[src/rtl/sudoku_pkg.sv]
// Shared types and constants for the Sudoku ASCII loader.
package sudoku_pkg;

    localparam int unsigned GRID_DIM   = 9;
    localparam int unsigned CELL_COUNT = GRID_DIM * GRID_DIM;

    typedef logic [3:0] cell_t;

    localparam logic [7:0] ASCII_0     = 8'h30;
    localparam logic [7:0] ASCII_1     = 8'h31;
    localparam logic [7:0] ASCII_9     = 8'h39;
    localparam logic [7:0] ASCII_DOT   = 8'h2E;
    localparam logic [7:0] ASCII_SPACE = 8'h20;
    localparam logic [7:0] ASCII_COMMA = 8'h2C;
    localparam logic [7:0] ASCII_CR    = 8'h0D;
    localparam logic [7:0] ASCII_LF    = 8'h0A;
    localparam logic [7:0] ASCII_HASH  = 8'h23;

    typedef enum logic [1:0] {
        ST_LOAD  = 2'd0,
        ST_FLUSH = 2'd1,
        ST_DONE  = 2'd2,
        ST_ERR   = 2'd3
    } state_e;

    typedef enum logic [2:0] {
        CLS_DIGIT   = 3'd0,
        CLS_BLANK   = 3'd1,
        CLS_IGNORE  = 3'd2,
        CLS_FRAME   = 3'd3,
        CLS_ILLEGAL = 3'd4
    } class_e;

endpackage

[src/rtl/sudoku_char_decode.sv]
// Combinational classifier: maps one ASCII byte to a decode class and cell value.
module sudoku_char_decode (
    input  logic [7:0] data,
    output logic [2:0] cls,
    output logic [3:0] value
);
    import sudoku_pkg::*;

    // Classify the byte; anything not recognised is illegal.
    always_comb begin
        cls   = CLS_ILLEGAL;
        value = 4'd0;
        if (data >= ASCII_1 && data <= ASCII_9) begin
            cls   = CLS_DIGIT;
            value = 4'(data - ASCII_0);
        end else begin
            case (data)
                ASCII_0, ASCII_DOT:                          cls = CLS_BLANK;
                ASCII_SPACE, ASCII_COMMA, ASCII_CR, ASCII_LF: cls = CLS_IGNORE;
                ASCII_HASH:                                  cls = CLS_FRAME;
                default:                                     cls = CLS_ILLEGAL;
            endcase
        end
    end

endmodule

[src/rtl/sudoku_ascii_loader.sv]
// Sudoku ASCII loader: turns a host byte stream into tagged grid cells.
// Build option: define SUDOKU_LOADER_STRICT_EN to make an illegal byte halt
// loading in the ERR state until restart; otherwise illegal bytes are dropped.
module sudoku_ascii_loader #(
    parameter int unsigned GRID_DIM = sudoku_pkg::GRID_DIM
) (
    input  logic       clk,
    input  logic       rst_n,
    input  logic [7:0] rx_data,
    input  logic       rx_valid,
    output logic       rx_ready,
    output logic [3:0] cell_value,
    output logic [3:0] cell_row,
    output logic [3:0] cell_col,
    output logic       cell_valid,
    input  logic       cell_ready,
    output logic       grid_done,
    output logic       check_trigger,
    output logic       parse_err,
    input  logic       restart
);
    import sudoku_pkg::*;

    localparam logic [3:0] LAST = 4'(GRID_DIM - 1);

    state_e     state;
    state_e     next_state;
    logic [3:0] row;
    logic [3:0] col;
    logic [2:0] cls_raw;
    class_e     byte_cls;
    cell_t      dec_value;
    logic       take;
    logic       emit;
    logic       accept_out;
    logic       last_cell;
    logic       restart_ok;

    sudoku_char_decode u_decode (
        .data  (rx_data),
        .cls   (cls_raw),
        .value (dec_value)
    );

    assign byte_cls   = class_e'(cls_raw);
    assign take       = rx_valid && rx_ready;
    assign emit       = take && (byte_cls == CLS_DIGIT || byte_cls == CLS_BLANK);
    assign accept_out = cell_valid && cell_ready;
    assign last_cell  = (row == LAST) && (col == LAST);
    assign restart_ok = restart && (state == ST_DONE || state == ST_ERR);

    // State register.
    always_ff @(posedge clk or negedge rst_n) begin
        if (!rst_n) state <= ST_LOAD;
        else        state <= next_state;
    end

    // Next-state logic.
    always_comb begin
        next_state = state;
        case (state)
            ST_LOAD: begin
                if (emit && last_cell) begin
                    next_state = ST_FLUSH;
                end
`ifdef SUDOKU_LOADER_STRICT_EN
                else if (take && byte_cls == CLS_ILLEGAL) begin
                    next_state = ST_ERR;
                end
`endif
            end
            ST_FLUSH: if (accept_out) next_state = ST_DONE;
            ST_DONE,
            ST_ERR:   if (restart) next_state = ST_LOAD;
            default:  next_state = ST_LOAD;
        endcase
    end

    // Byte acceptance: only in LOAD with room in the output register; held low in reset.
    always_comb begin
        rx_ready = 1'b0;
        if (rst_n && state == ST_LOAD && (!cell_valid || cell_ready)) rx_ready = 1'b1;
    end

    // Output register, grid coordinates and status flags.
    always_ff @(posedge clk or negedge rst_n) begin
        if (!rst_n) begin
            cell_valid    <= 1'b0;
            cell_value    <= 4'd0;
            cell_row      <= 4'd0;
            cell_col      <= 4'd0;
            row           <= 4'd0;
            col           <= 4'd0;
            parse_err     <= 1'b0;
            grid_done     <= 1'b0;
            check_trigger <= 1'b0;
        end else begin
            if (emit) begin
                cell_valid <= 1'b1;
                cell_value <= dec_value;
                cell_row   <= row;
                cell_col   <= col;
            end else if (accept_out) begin
                cell_valid <= 1'b0;
            end

            if (emit) begin
                if (col == LAST) begin
                    col <= 4'd0;
                    row <= last_cell ? 4'd0 : row + 4'd1;
                end else begin
                    col <= col + 4'd1;
                end
            end else if ((take && byte_cls == CLS_FRAME) || restart_ok) begin
                row <= 4'd0;
                col <= 4'd0;
            end

            if ((take && byte_cls == CLS_FRAME) || restart_ok) parse_err <= 1'b0;
            else if (take && byte_cls == CLS_ILLEGAL)           parse_err <= 1'b1;

            grid_done     <= (next_state == ST_DONE);
            check_trigger <= (state == ST_FLUSH) && (next_state == ST_DONE);
        end
    end

endmodule

[config.mk]
export PLATFORM = asap7
export DESIGN_NAME = sudoku_ascii_loader
export DESIGN_NICKNAME = d
export VERILOG_FILES = /design/src/rtl/sudoku_pkg.sv /design/src/rtl/sudoku_char_decode.sv /design/src/rtl/sudoku_ascii_loader.sv
export SDC_FILE = /design/constraint.sdc
export NUM_CORES = 1
export LEC_CHECK = 0
export BUFFER_PORTS_ARGS = -buffer_cell BUFx2_ASAP7_75t_R
export CAP_MARGIN = 20
export CORE_MARGIN = 1.5
export CORE_UTILIZATION = 41
export CORNER = BC
export CTS_CLUSTER_DIAMETER = 50
export DETAILED_ROUTE_END_ITERATION = 6
export GPL_TIMING_DRIVEN = 0
export RECOVER_POWER = 25
export SYNTH_ARGS = -nofsm -noshare
export SYNTH_HDL_FRONTEND = slang
export SYNTH_SLANG_ARGS = --single-unit
[constraint.sdc]
# times in ps, capacitances in fF
create_clock -name clk -period 440 [get_ports clk]
set_clock_uncertainty 15 [all_clocks]
set_input_delay 66 -clock clk [delete_from_list [all_inputs] [get_ports clk]]
set_output_delay 66 -clock clk [all_outputs]
set_load 2 [all_outputs]
# After elaboration in Yosys (flattened, before gate mapping)
# Cells that the tools add are included.
word_totals:
  regBits: 26
  in_bits: 13
  out_inout_bits: 17
  wordCells: 76
classes:
  n_addsub: 3
  magnitude_cmp: 2
  eq_ne: 17
  mux: 18
  reduce_logical: 26
ops:
  columns: ["cell", "n"]
  rows:
  - ["8-bit by 6-bit equality test with 1-bit output, second input constant", 5]
  - ["4-bit two-way mux", 7]
  - ["8-bit by 4-bit equality test with 1-bit output, second input constant", 2]
  - ["1-bit logical AND", 12]
  - ["3-bit case mux with 3 select lines", 1]
  - ["4-bit by 1-bit adder with 4-bit output, second input constant", 2]
  - ["4-bit equality test, second input constant", 2]
  - ["8-bit by 6-bit >= comparator with 1-bit output, second input constant", 1]
  - ["8-bit by 6-bit less-or-equal comparator with 1-bit output, second input constant", 1]
  - ["2-bit equality test, second input constant", 3]
  - ["2-bit two-way mux", 3]
  - ["2-bit case mux with 3 select lines", 1]
  - ["2-bit nonzero test", 3]
  - ["1-bit two-way mux", 5]
  - ["1-bit logical OR", 4]
  - ["2-bit OR reduction", 2]
  - ["4-bit OR reduction", 1]
  - ["4-bit by 1-bit subtractor with 4-bit output, second input constant", 1]
  - ["3-bit by 1-bit equality test with 1-bit output, second input constant", 1]
  - ["3-bit by 2-bit equality test with 1-bit output, second input constant", 1]
  - ["3-bit equality test, second input constant", 1]
  - ["3-bit logical NOT", 1]
  - ["3-bit two-way mux", 1]
  - ["2-bit by 1-bit equality test with 1-bit output, second input constant", 1]
  - ["4 further kinds", 4]

# Longest topological paths before layout
# Gate-level depths: netlist of the first run.
logic_depth:
  word_depth: 12
  depth_mapped: 7
  depth_no_buf: 5

# Hierarchy
# A second synthesis of the first run with hierarchy kept.
hier_totals:
  hier_cells: 172
  area_unflattened_um2: 22.643
by_module_without_submodules:
  columns: ["mod", "instances", "cells_per_inst", "area_per_inst_um2", "seq_area_each_um2"]
  rows:
  - ["sudoku_ascii_loader", 1, 135, 19.041, 9.856]
  - ["sudoku_char_decode", 1, 37, 3.601, 0.000]

# Worst setup path after synthesis of the first run
# Ideal clock, no wire load.
synth_timing:
  path_type: "input -> register"
  start: "in cell_ready"
  end: "reg col[1]"
  setup_time_ps: 14.8
  arrival_ps: 185.3
  t_required_ps: 410.2
  slack_ps: 224.8
  stages: 5
  path_buffers: 0
  path_cell_list: "OR2x6 > AND5x2 > AO32x2 > AOI21x1 > AO221x2"
synth_between:
  elab_chain_len: 7
  word_cells_on_any_way: 9
  cone_classes: "2 x mux; 7 x reduce/logical"
synth_rtl:
  columns: ["item", "line", "rtl"]
  rows:
  - ["from (decl)", "sudoku_ascii_loader.sv:16", "input logic cell_ready,"]
  - ["1-bit logical OR *", "sudoku_ascii_loader.sv:82", "if (rst_n && state == ST_LOAD && (!cell_valid || cell_ready)) rx_ready = 1'b1;"]
  - ["1-bit logical AND *", "sudoku_ascii_loader.sv:82", null]
  - ["1-bit two-way mux *", "sudoku_ascii_loader.sv:82", null]
  - ["1-bit logical AND *", "sudoku_ascii_loader.sv:46", "assign take = rx_valid && rx_ready;"]
  - ["1-bit logical AND", "sudoku_ascii_loader.sv:114", "end else if ((take && byte_cls == CLS_FRAME) || restart_ok) begin"]
  - ["1-bit logical OR", "sudoku_ascii_loader.sv:114", null]
  - ["2-bit nonzero test (no line)", null, null]
  - ["to (signal assigned)", "sudoku_ascii_loader.sv:112", "col <= col + 4'd1;"]
  - ["to (decl)", "sudoku_ascii_loader.sv:29", "logic [3:0] col;"]
# Every way passes the cells marked *; elsewhere a longest branch is shown, timed or not.
# A chain may end at the register's enable or synchronous reset.

# Final worst setup path of the first run
layout_timing:
  start: "in rst_n"
  end: "out rx_ready"
layout_between:
  elab_chain_len: 3
layout_rtl:
  columns: ["item", "line", "rtl"]
  rows:
  - ["from (decl)", "sudoku_ascii_loader.sv:8", "input logic rst_n,"]
  - ["1-bit logical AND (2 in a row)", "sudoku_ascii_loader.sv:82", null]
  - ["1-bit two-way mux", "sudoku_ascii_loader.sv:82", null]
  - ["to (decl)", "sudoku_ascii_loader.sv:11", "output logic rx_ready,"]
# No other way between the ends.

==> flow_summary.toml, run 1 <==
[run_status]
outcome = "complete, no violations"

[route]
routed_wl_um = 413
ant_nets = 0
vias = 1606
drtIter0Drc = 59
route.detailed.drc = 0
wire_per_inst_um = 1.58
dr.pass1.iters = 3
viasPerCell = 6.13

[grt]
grt_max_degree = 29
grt-ovfl-total = 0
grt_pass1_wl_um = 671
grt_pass1_vias = 1444
globalRouteTotalUtil_pct = 5.07

[power]
swShare_pct = 33.5
powerDensity_mw_per_mm2 = 7100
worst_ir_drop_vdd_uv = 1420
p_comb_share_pct = 32.4
p_switching_w = 0.0000635
clkPwrFrac_pct = 24.7
p_int_w = 0.000126
p_seq_share_pct = 43.0
p_leak_nw = 12.6

[final_layout]
drive_gt1_share_pct = 33.8
antenna_cells = 0
layout.nets = 224
area_growth_pct = 23.8
seqCellArea_sq_um = 9.86
multi_input_area_sq_um = 9.56
fillCellCount = 294

[synthesis]
syn_area_per_cell_sq_um = 0.142
ys_seq_elements = 26
async_reset_ff_share_pct = 100
syn_inst = 152
yosysWarnings = 1
synth_seq_area_share_pct = 45.8
synth.distinct_cells = 34
synth_area_sq_um = 21.5
ys.flop_type = "DFFASRHQNx1"

[clock_tree]
clockBufferDepth = 2
cts_tree = "done"
path_clk_slew_ps = 32
cts-root-buf = "BUFx2"
cts_made_buffers = 3
cts_hold_buf = 0
cts_setup_buffers = 0
cts_max_level = 1
clock_latency_ps = 37
postCtsResizedCells = 0
cts_num_sinks = 26

[setup_path]
cp.arrival_ps = 161
start_kind = "input port"
critPathMaxFanout = 28
path_class = "input port to primary output"
cp.required_ps = 359
cp-end-kind = "primary output"

[worst_hold_path]
hold_path.class = "input port to async pin"

[timing]
layout_min_cycle_time_ps = 242
tightest_slew_ps = 91.1
holdWs_ps = 22.3
hold_violations = 0
finalCritPeriodShare_pct = 55.0
finalSetupTns_ps = 0
rsz0062_at_grt = "false"
fmax_mhz = 4130
slew_violations = 0
setup_viol = 0
slew_headroom_pct = 71.5

[job]
maxCapViolations = 0

[placed_design]
io_buffers = 29
gp_congestion = 0.524
dpl.hpwl_um = 323

[floorplanning]
initial_core_util_pct = 42.7
die_y_um = 10.2
ios = 30
fp.dieW_um = 10.2
design.core.area_sq_um = 50.4
rows = 26
die-area_sq_um = 105
## synth_stat cells, drive strengths merged (2+ instances only)
cell type | instances | area, sq um
NOR3 | 2 | 0.321
OR4 | 4 | 0.408
AOI21 | 4 | 0.467
AO22 | 4 | 0.554
OA211 | 2 | 0.233
OA21 | 8 | 0.816
AO21 | 17 | 1.53
OR2 | 2 | 0.262
AND4 | 11 | 1.14
AO221 | 4 | 0.627
NOR2 | 7 | 0.612
OR3 | 2 | 0.175
DFFASRHQN | 26 | 9.86
BUF | 5 | 0.714
NAND2 | 2 | 0.233
AND3 | 6 | 0.539
AND2 | 8 | 0.700
INV | 31 | 1.36
OAI21 | 2 | 0.233
AO32 | 2 | 0.248
## power by group through the flow
stage / Combinational, W / Sequential, W / Clock, W
finish: 0.0000613 / 0.0000813 / 0.0000467
global placement: 0.0000614 / 0.0000833 / 0
floorplan: 0.0000420 / 0.0000828 / 0
detailed placement: 0.0000620 / 0.0000833 / 0
CTS: 0.0000621 / 0.0000814 / 0.0000474
global route: 0.0000646 / 0.0000818 / 0.0000497
## area by class of cell
| cell class | instances | share of cell area [%] |
|---|---|---|
| tie cells | 26 | 4.27 |
| repair buffers | 29 | 7.93 |
| well taps | 52 | 5.69 |
| inverters | 31 | 5.09 |
| multi-input cells | 89 | 35.9 |
| plain buffers | 5 | 2.68 |
| clock buffers | 4 | 1.48 |
| flip-flops and latches | 26 | 37.0 |
## logic make-up (layout without fill, tap and decap cells)
logic type | Yosys count | after routing | share of synthesized area [%]
buffers and inverters | 36 | 69 | 9.61
AND/OR/NAND/NOR | 45 | 45 | 21.7
AO/OA/AOI/OAI | 44 | 44 | 22.7
other | 1 | 26 | 0.203
flip-flops | 26 | 26 | 45.8
## worst max-delay path, cell delays in order
cell and delay (ps):
BUFx2 43, AND4x1 29, BUFx2 16
## worst paths after layout
path,slack [ps],end,start,cells after the start
min in group clk,25,parse_err$_DFFE_PN0P_,parse_err$_DFFE_PN0P_,1
max,198,rx_ready,rst_n,3
min reg2reg,25,parse_err$_DFFE_PN0P_,parse_err$_DFFE_PN0P_,1
min,22,cell_row[3]$_DFFE_PN0P_,rst_n,1
max reg2reg,221,col[1]$_DFFE_PN0P_,cell_valid$_DFFE_PN0P_,5
max in group asynchronous,365,col[0]$_DFFE_PN0P_,rst_n,1
## layer usage
metal / share of wire [%] / up-vias / GRT usage (%) / wire (um)
M1: - / 614 / - / -
M2: 41 / 889 / 12.1 / 171
M3: 46 / 81 / 9.25 / 188
M4: 8.0 / 22 / 1.59 / 33
M5: 4.4 / 0 / 1.82 / 18
M6: 0 / 0 / 0 / 0
M7: 0 / - / 0 / 0
## layout by cell type (no fill, tap or decap), types with 3 or more instances in the layout
cell	n
AND4x1	10
AOI21x1	4
BUFx2	33
AO21x2	3
TIEHIx1	26
DFFASRHQNx1	26
AO21x1	14
OR4x1	4
OA21x2	8
AO221x2	3
INVx1	31
AND2x2	8
AND3x1	5
NOR2x1	7
## state kept, by name (all words and copies together) (netlist names)
register	flops
cell_col	4
cell_row	4
cell_valid	1
cell_value	4
check_trigger	1
col	4
grid_done	1
parse_err	1
row	4
state	2
## metrics by stage
step	total power, W	worst slack, ps	util [%]	cells	instance area, sq um
2_1_floorplan	0.000125	225	-	177	22.6
3_3_place_gp	0.000145	173	52.1	258	26.3
3_5_place_dp	0.000145	172	52.1	258	26.3
4_1_cts	0.000191	199	52.9	262	26.7
5_1_grt	0.000196	193	52.9	262	26.7
6_report	0.000189	198	52.9	262	26.7
(Power assumes the default switching activity.)
==> run 2: changes to the inputs <==
--- a/config.mk
+++ b/config.mk
@@ -13,6 +13,7 @@
 export CTS_CLUSTER_DIAMETER = 50
 export DETAILED_ROUTE_END_ITERATION = 6
 export GPL_TIMING_DRIVEN = 0
+export PLACE_DENSITY = 0.65
 export RECOVER_POWER = 25
 export SYNTH_ARGS = -nofsm -noshare
 export SYNTH_HDL_FRONTEND = slang
==> constraint.sdc (replaced) <==
# times in ps, capacitances in fF
create_clock -name clk -period 220 [get_ports clk]
set_clock_uncertainty 15 [all_clocks]
set_input_delay 33 -clock clk [delete_from_list [all_inputs] [get_ports clk]]
set_output_delay 33 -clock clk [all_outputs]
set_load 2 [all_outputs]
==> flow_summary.toml, run 2 (synthesis results as in run 1) <==
[final_layout]
fillCellCount = 286
mostFrequentLayoutCells = "40 x BUFx2, 31 x INVx1, 26 x DFFASRHQNx1, 26 x TIEHIx1, 14 x AO21x1"
multi_input_area_sq_um = 9.56
drive_gt1_share_pct = 36.8
area_growth_pct = 27.4
layout.nets = 234
final_common_cell = "BUFx2"
antenna_cells = 0
seqCellArea_sq_um = 9.86
layout.cells.non_filler = 272

[clock_tree]
clockBufferDepth = 2
path_clk_slew_ps = 34
cts_num_sinks = 26
clock_latency_ps = 38
cts_made_buffers = 3
cts_tree = "done"
cts-root-buf = "BUFx2"
postCtsResizedCells = 0
cts_max_level = 1

[timing]
rsz0062_at_grt = "true"
hold_violations = 0
slew_headroom_pct = 71.5
fmax_mhz = 4620
setup_viol = 0
layout_min_cycle_time_ps = 216
slew_violations = 0
finalCritPeriodShare_pct = 98.3
worst_slack_ps = 3.78
tightest_slew_ps = 91.2

[floorplanning]
initial_core_util_pct = 42.7
design.core.area_sq_um = 50.4
rows = 26
die-area_sq_um = 105
ios = 30
die_y_um = 10.2
fp.dieW_um = 10.2

[grt]
globalRouteTotalUtil_pct = 5.32
grt_pass1_vias = 1538
grt_max_degree = 29
grt_pass1_wl_um = 708
grt-ovfl-total = 0

[job]
maxCapViolations = 0

[run_status]
outcome = "complete, no violations"

[power]
powerDensity_mw_per_mm2 = 14000
p_leak_nw = 13.3
p_comb_share_pct = 33.1
p_switching_w = 0.000129
swShare_pct = 33.7
clkPwrFrac_pct = 24.5
worst_ir_drop_vdd_uv = 3290
p_int_w = 0.000254
p_seq_share_pct = 42.4

[route]
routed_wl_um = 432
wire_per_inst_um = 1.59
vias = 1603
m3_length_um = 212
dr.pass1.iters = 2
viasPerCell = 5.89
wl_m2_um = 172
drtIter0Drc = 79
route.detailed.drc = 0
ant_nets = 0
route.m4.wl_um = 24

[placed_design]
dp.cells = 258
place_ws_ps = -15.5
gp_congestion = 0.516
io_buffers = 29
dpl.hpwl_um = 334

[setup_path]
cp.required_ps = 229
path_class = "register to register"
worst-r2r-cell-count = 5
r2r-end = "row[1]$_DFFE_PN0P_"
critPathMaxFanout = 8
reg2reg_slack_ps = 4
rr_startpoint = "cell_valid$_DFFE_PN0P_"
max_stage_delay_ps = 53
crit_path_start = "cell_valid$_DFFE_PN0P_"
critPathTopFamily = "compound AO/OA/AOI/OAI gates"
crit_cells = 5
crit_slowest_cell = "DFFASRHQNx1"
cp-end-kind = "register"
cp.arrival_ps = 225
worst-path-buf-inv = 0
cp-endpoint = "row[1]$_DFFE_PN0P_"
worstPathCellList = "OR2x6 > AND5x2 > AO32x2 > AOI21x1 > AO221x2"
start_kind = "register"

[worst_hold_path]
hold_path.class = "input port to async pin"
==> run 2: cell types whose count changed in the layout (fill, tap and decap cells not counted), sizes merged <==
cell	delta
BUF	+10
==> run 2: power by group through the flow <==
stage | logic [W] | clock network (W) | registers (W)
after floorplan | 0.0000841 | 0 | 0.000166
after global placement | 0.000122 | 0 | 0.000167
after detailed placement | 0.000124 | 0 | 0.000167
after CTS | 0.000127 | 0.0000956 | 0.000163
after global routing | 0.000134 | 0.0000995 | 0.000164
final | 0.000127 | 0.0000940 | 0.000163
==> run 2: timing repair <==
item / CTS / global route
setup buffers: 0 / 3
hold buffers: 7 / 0
setup endpoints to repair: 0 / 3
hold endpoints to repair: 33 / 0
==> run 2: area by class of cell <==
class                           instances  share of cell area (%)
Timing Repair Buffer                   39                    10.5
Clock buffer                            4                    1.44
Tie cell                               26                    4.15
Buffer                                  5                    2.60
Inverter                               31                    4.94
Tap cell                               52                    5.53
Sequential cell                        26                    35.9
Multi-Input combinational cell         89                    34.9
==> run 2: worst register-to-register path: stages, from the launching register on <==
cell and delay [ps]:
DFFASRHQNx1 53, OR2x6 23, AND5x2 25, AO32x2 32, AOI21x1 24, AO221x2 31
==> run 2: how the worst min path moves through the flow <==
stage	start	to	slack, ps
after detailed placement	parse_err$_DFFE_PN0P_	parse_err$_DFFE_PN0P_	25
after global placement	parse_err$_DFFE_PN0P_	parse_err$_DFFE_PN0P_	25
after global routing	rst_n	cell_col[1]$_DFFE_PN0P_	4
after CTS	rst_n	cell_row[3]$_DFFE_PN0P_	2
after floorplan	rst_n	cell_col[0]$_DFFE_PN0P_	1
final	rst_n	cell_row[3]$_DFFE_PN0P_	1
==> run 2: metrics by stage <==
| step | hold WS, ps | power [W] | cell area, sq um | utilization, % | setup TNS, ps |
|---|---|---|---|---|---|
| 2_1_floorplan | 1.10 | 0.000250 | 22.6 | - | 0 |
| 4_1_cts | 1.90 | 0.000385 | 27.2 | 53.9 | 0 |
| 3_5_place_dp | 24.5 | 0.000291 | 26.3 | 52.1 | -89.1 |
| 6_report | 1.33 | 0.000384 | 27.4 | 54.4 | 0 |
| 5_1_grt | 3.66 | 0.000397 | 27.4 | 54.4 | -0.879 |
| 3_3_place_gp | 24.6 | 0.000289 | 26.3 | 52.1 | -76.3 |
==> run 2: layer usage <==
layer  track usage [%]  part of all wire [%]  up-vias
M4                1.27                   5.6       22
M6                   0                     0        0
M3                10.7                    49       84
M5                2.23                   5.1        0
M1                   -                     -      634
M7                   0                     0        -
M2                11.7                    40      863
==> run 3: changes to the inputs <==
--- a/config.mk
+++ b/config.mk
@@ -15,6 +15,9 @@
 export GPL_TIMING_DRIVEN = 0
 export PLACE_DENSITY = 0.65
 export RECOVER_POWER = 25
+export SETUP_SLACK_MARGIN = 10.0
 export SYNTH_ARGS = -nofsm -noshare
 export SYNTH_HDL_FRONTEND = slang
+export SYNTH_HIERARCHICAL = 1
+export SYNTH_MINIMUM_KEEP_SIZE = 0
 export SYNTH_SLANG_ARGS = --single-unit
==> flow_summary.toml, run 3 <==
[floorplanning]
die_y_um = 10.4
rows = 27
ios = 30
initial_core_util_pct = 42.0
design.core.area_sq_um = 53.9
die-area_sq_um = 109
fp.dieW_um = 10.4

[route]
wl_m2_um = 170
wire_per_inst_um = 1.43
route.m4.wl_um = 35
routed_wl_um = 430
ant_nets = 0
route.detailed.drc = 0
dr.pass1.iters = 2
viasPerCell = 5.70
drtIter0Drc = 13
vias = 1710
m3_length_um = 207

[job]
maxCapViolations = 0

[final_layout]
mostFrequentLayoutCells = "34 x INVx1, 26 x DFFASRHQNx1, 26 x TIEHIx1, 25 x BUFx2, 15 x BUFx3"
area_growth_pct = 39.0
fin_util_pct = 58.4
final_common_cell = "INVx1"
layout.nets = 260
antenna_cells = 0
drive_gt1_share_pct = 41.9

[grt]
grt_max_degree = 29
grt_pass1_wl_um = 714
grt_pass1_vias = 1569
grt-ovfl-total = 0
globalRouteTotalUtil_pct = 4.90

[synthesis]
yosysTopAreaCellShare_pct = 43.5
async_reset_ff_share_pct = 100
synth.distinct_cells = 32
ys.flop_type = "DFFASRHQNx1"
synth_area_leaders = "DFFASRHQNx1 44%, INVx1 6.8%, AND2x2 4.6%, NAND2x1 4.2%, OA21x2 4.1%"
synth_seq_area_share_pct = 43.5
yosysTopAreaCell = "DFFASRHQNx1"
post-synth-top-count-cell = "INVx1"
synth_area_sq_um = 22.6
synth_commonest_cells = "35 x INVx1, 26 x DFFASRHQNx1, 12 x AND2x2"
syn_area_per_cell_sq_um = 0.132
yosysWarnings = 33
ys_seq_elements = 26
syn_inst = 172

[worst_hold_path]
hold_path.class = "input port to async pin"

[setup_path]
rr_startpoint = "state[0]$_DFF_PN0_"
cp.required_ps = 229
worstPathCellList = "BUFx3 > OR2x6 > OR3x1 > OR4x1 > AND4x2 > INVx2 > AND3x4 > AOI22x1 > OR5x1 > OAI21x1"
start_kind = "input port"
critPathTopFamily = "simple AND/OR/NAND/NOR gates"
crit_slowest_cell = "OR5x1"
reg2reg_slack_ps = 12
cp.arrival_ps = 223
critPathMaxFanout = 7
r2r-end = "row[3]$_DFFE_PN0P_"
worst-path-buf-inv = 2
max_stage_delay_ps = 38
worst-r2r-cell-count = 5
crit_cells = 10
path_class = "input port to register"
cp-end-kind = "register"

[timing]
hold_violations = 0
tightest_slew_ps = 88.5
slew_headroom_pct = 72.3
layout_min_cycle_time_ps = 214
fmax_mhz = 4670
slew_violations = 0
holdWs_ps = 1.31
rsz0062_at_grt = "true"
worst_slack_ps = 5.94
finalSetupTns_ps = 0
setup_viol = 0
finalCritPeriodShare_pct = 97.3

[clock_tree]
cts_num_sinks = 26
clock_latency_ps = 37
cts_tree = "done"
clockBufferDepth = 2
cts_max_level = 1
cts_made_buffers = 3
path_clk_slew_ps = 31
cts-root-buf = "BUFx2"

[run_status]
outcome = "complete, no violations"

[placed_design]
gp_congestion = 0.488
io_buffers = 26
dpl.hpwl_um = 305
place_ws_ps = -44.4

[power]
worst_ir_drop_vdd_uv = 3230
powerDensity_mw_per_mm2 = 13400
p_leak_nw = 19.3
-- run 3: metal layers --
| layer | share of wire, % | vias to the layer above | track usage (%) |
|---|---|---|---|
| M1 | - | 687 | - |
| M3 | 48 | 81 | 9.69 |
| M5 | 3.7 | 0 | 1.90 |
| M6 | 0 | 0 | 0 |
| M7 | 0 | - | 0 |
| M2 | 40 | 923 | 10.8 |
| M4 | 8.1 | 19 | 1.40 |
-- run 3: timing repair --
| item | CTS | global route |
|---|---|---|
| endpoints found under the hold margin | 26 | 0 |
| resized for setup | 16 | 19 |
| setup buffers | 8 | 7 |
| cloned | 3 | 0 |
| pin swaps | 11 | 10 |
| setup endpoints to repair | 13 | 14 |
| hold buffers | 1 | 0 |
-- run 3: power by group --
part	total [W]	internal, W	switching (W)
Sequential	0.000188	0.000167	0.0000207
Clock	0.0000930	0.0000392	0.0000537
Combinational	0.000140	0.0000742	0.0000658
-- run 3: area by class of cell --
class	count	area [sq um]
Tap cell	54	1.57
Buffer	6	1.20
Sequential cell	26	9.86
Tie cell	26	1.14
Timing Repair Buffer	44	4.13
Multi-Input combinational cell	105	11.6
Clock buffer	4	0.394
Fill cell	295	22.5
Inverter	35	1.55
-- run 3: how the worst max path moves through the flow --
stage	start	endpoint	slack, ps
3_5_place_dp	rx_data[3]	row[3]$_DFFE_PN0P_	-44
4_1_cts	rx_data[0]	row[2]$_DFFE_PN0P_	6
5_1_grt	rst_n	row[3]$_DFFE_PN0P_	3
3_3_place_gp	rx_data[3]	row[3]$_DFFE_PN0P_	-45
2_1_floorplan	rx_data[1]	row[3]$_DFFE_PN0P_	-29
6_report	rx_data[7]	row[3]$_DFFE_PN0P_	6
-- run 3: kinds of logic after synthesis --
| family | synth area share, % |
|---|---|
| other | 0.193 |
| flip-flops | 43.5 |
| buffers and inverters | 9.53 |
| AND/OR/NAND/NOR | 30.4 |
| AO/OA/AOI/OAI | 14.2 |
| XOR/XNOR | 2.12 |
-- run 3: stage by stage --
step / cells / total power [W] / instance area (sq um)
2_1_floorplan: 197 / 0.000278 / 24.2
3_3_place_gp: 277 / 0.000319 / 27.7
3_5_place_dp: 277 / 0.000320 / 27.7
4_1_cts: 293 / 0.000418 / 30.0
5_1_grt: 300 / 0.000437 / 31.5
6_report: 300 / 0.000421 / 31.5
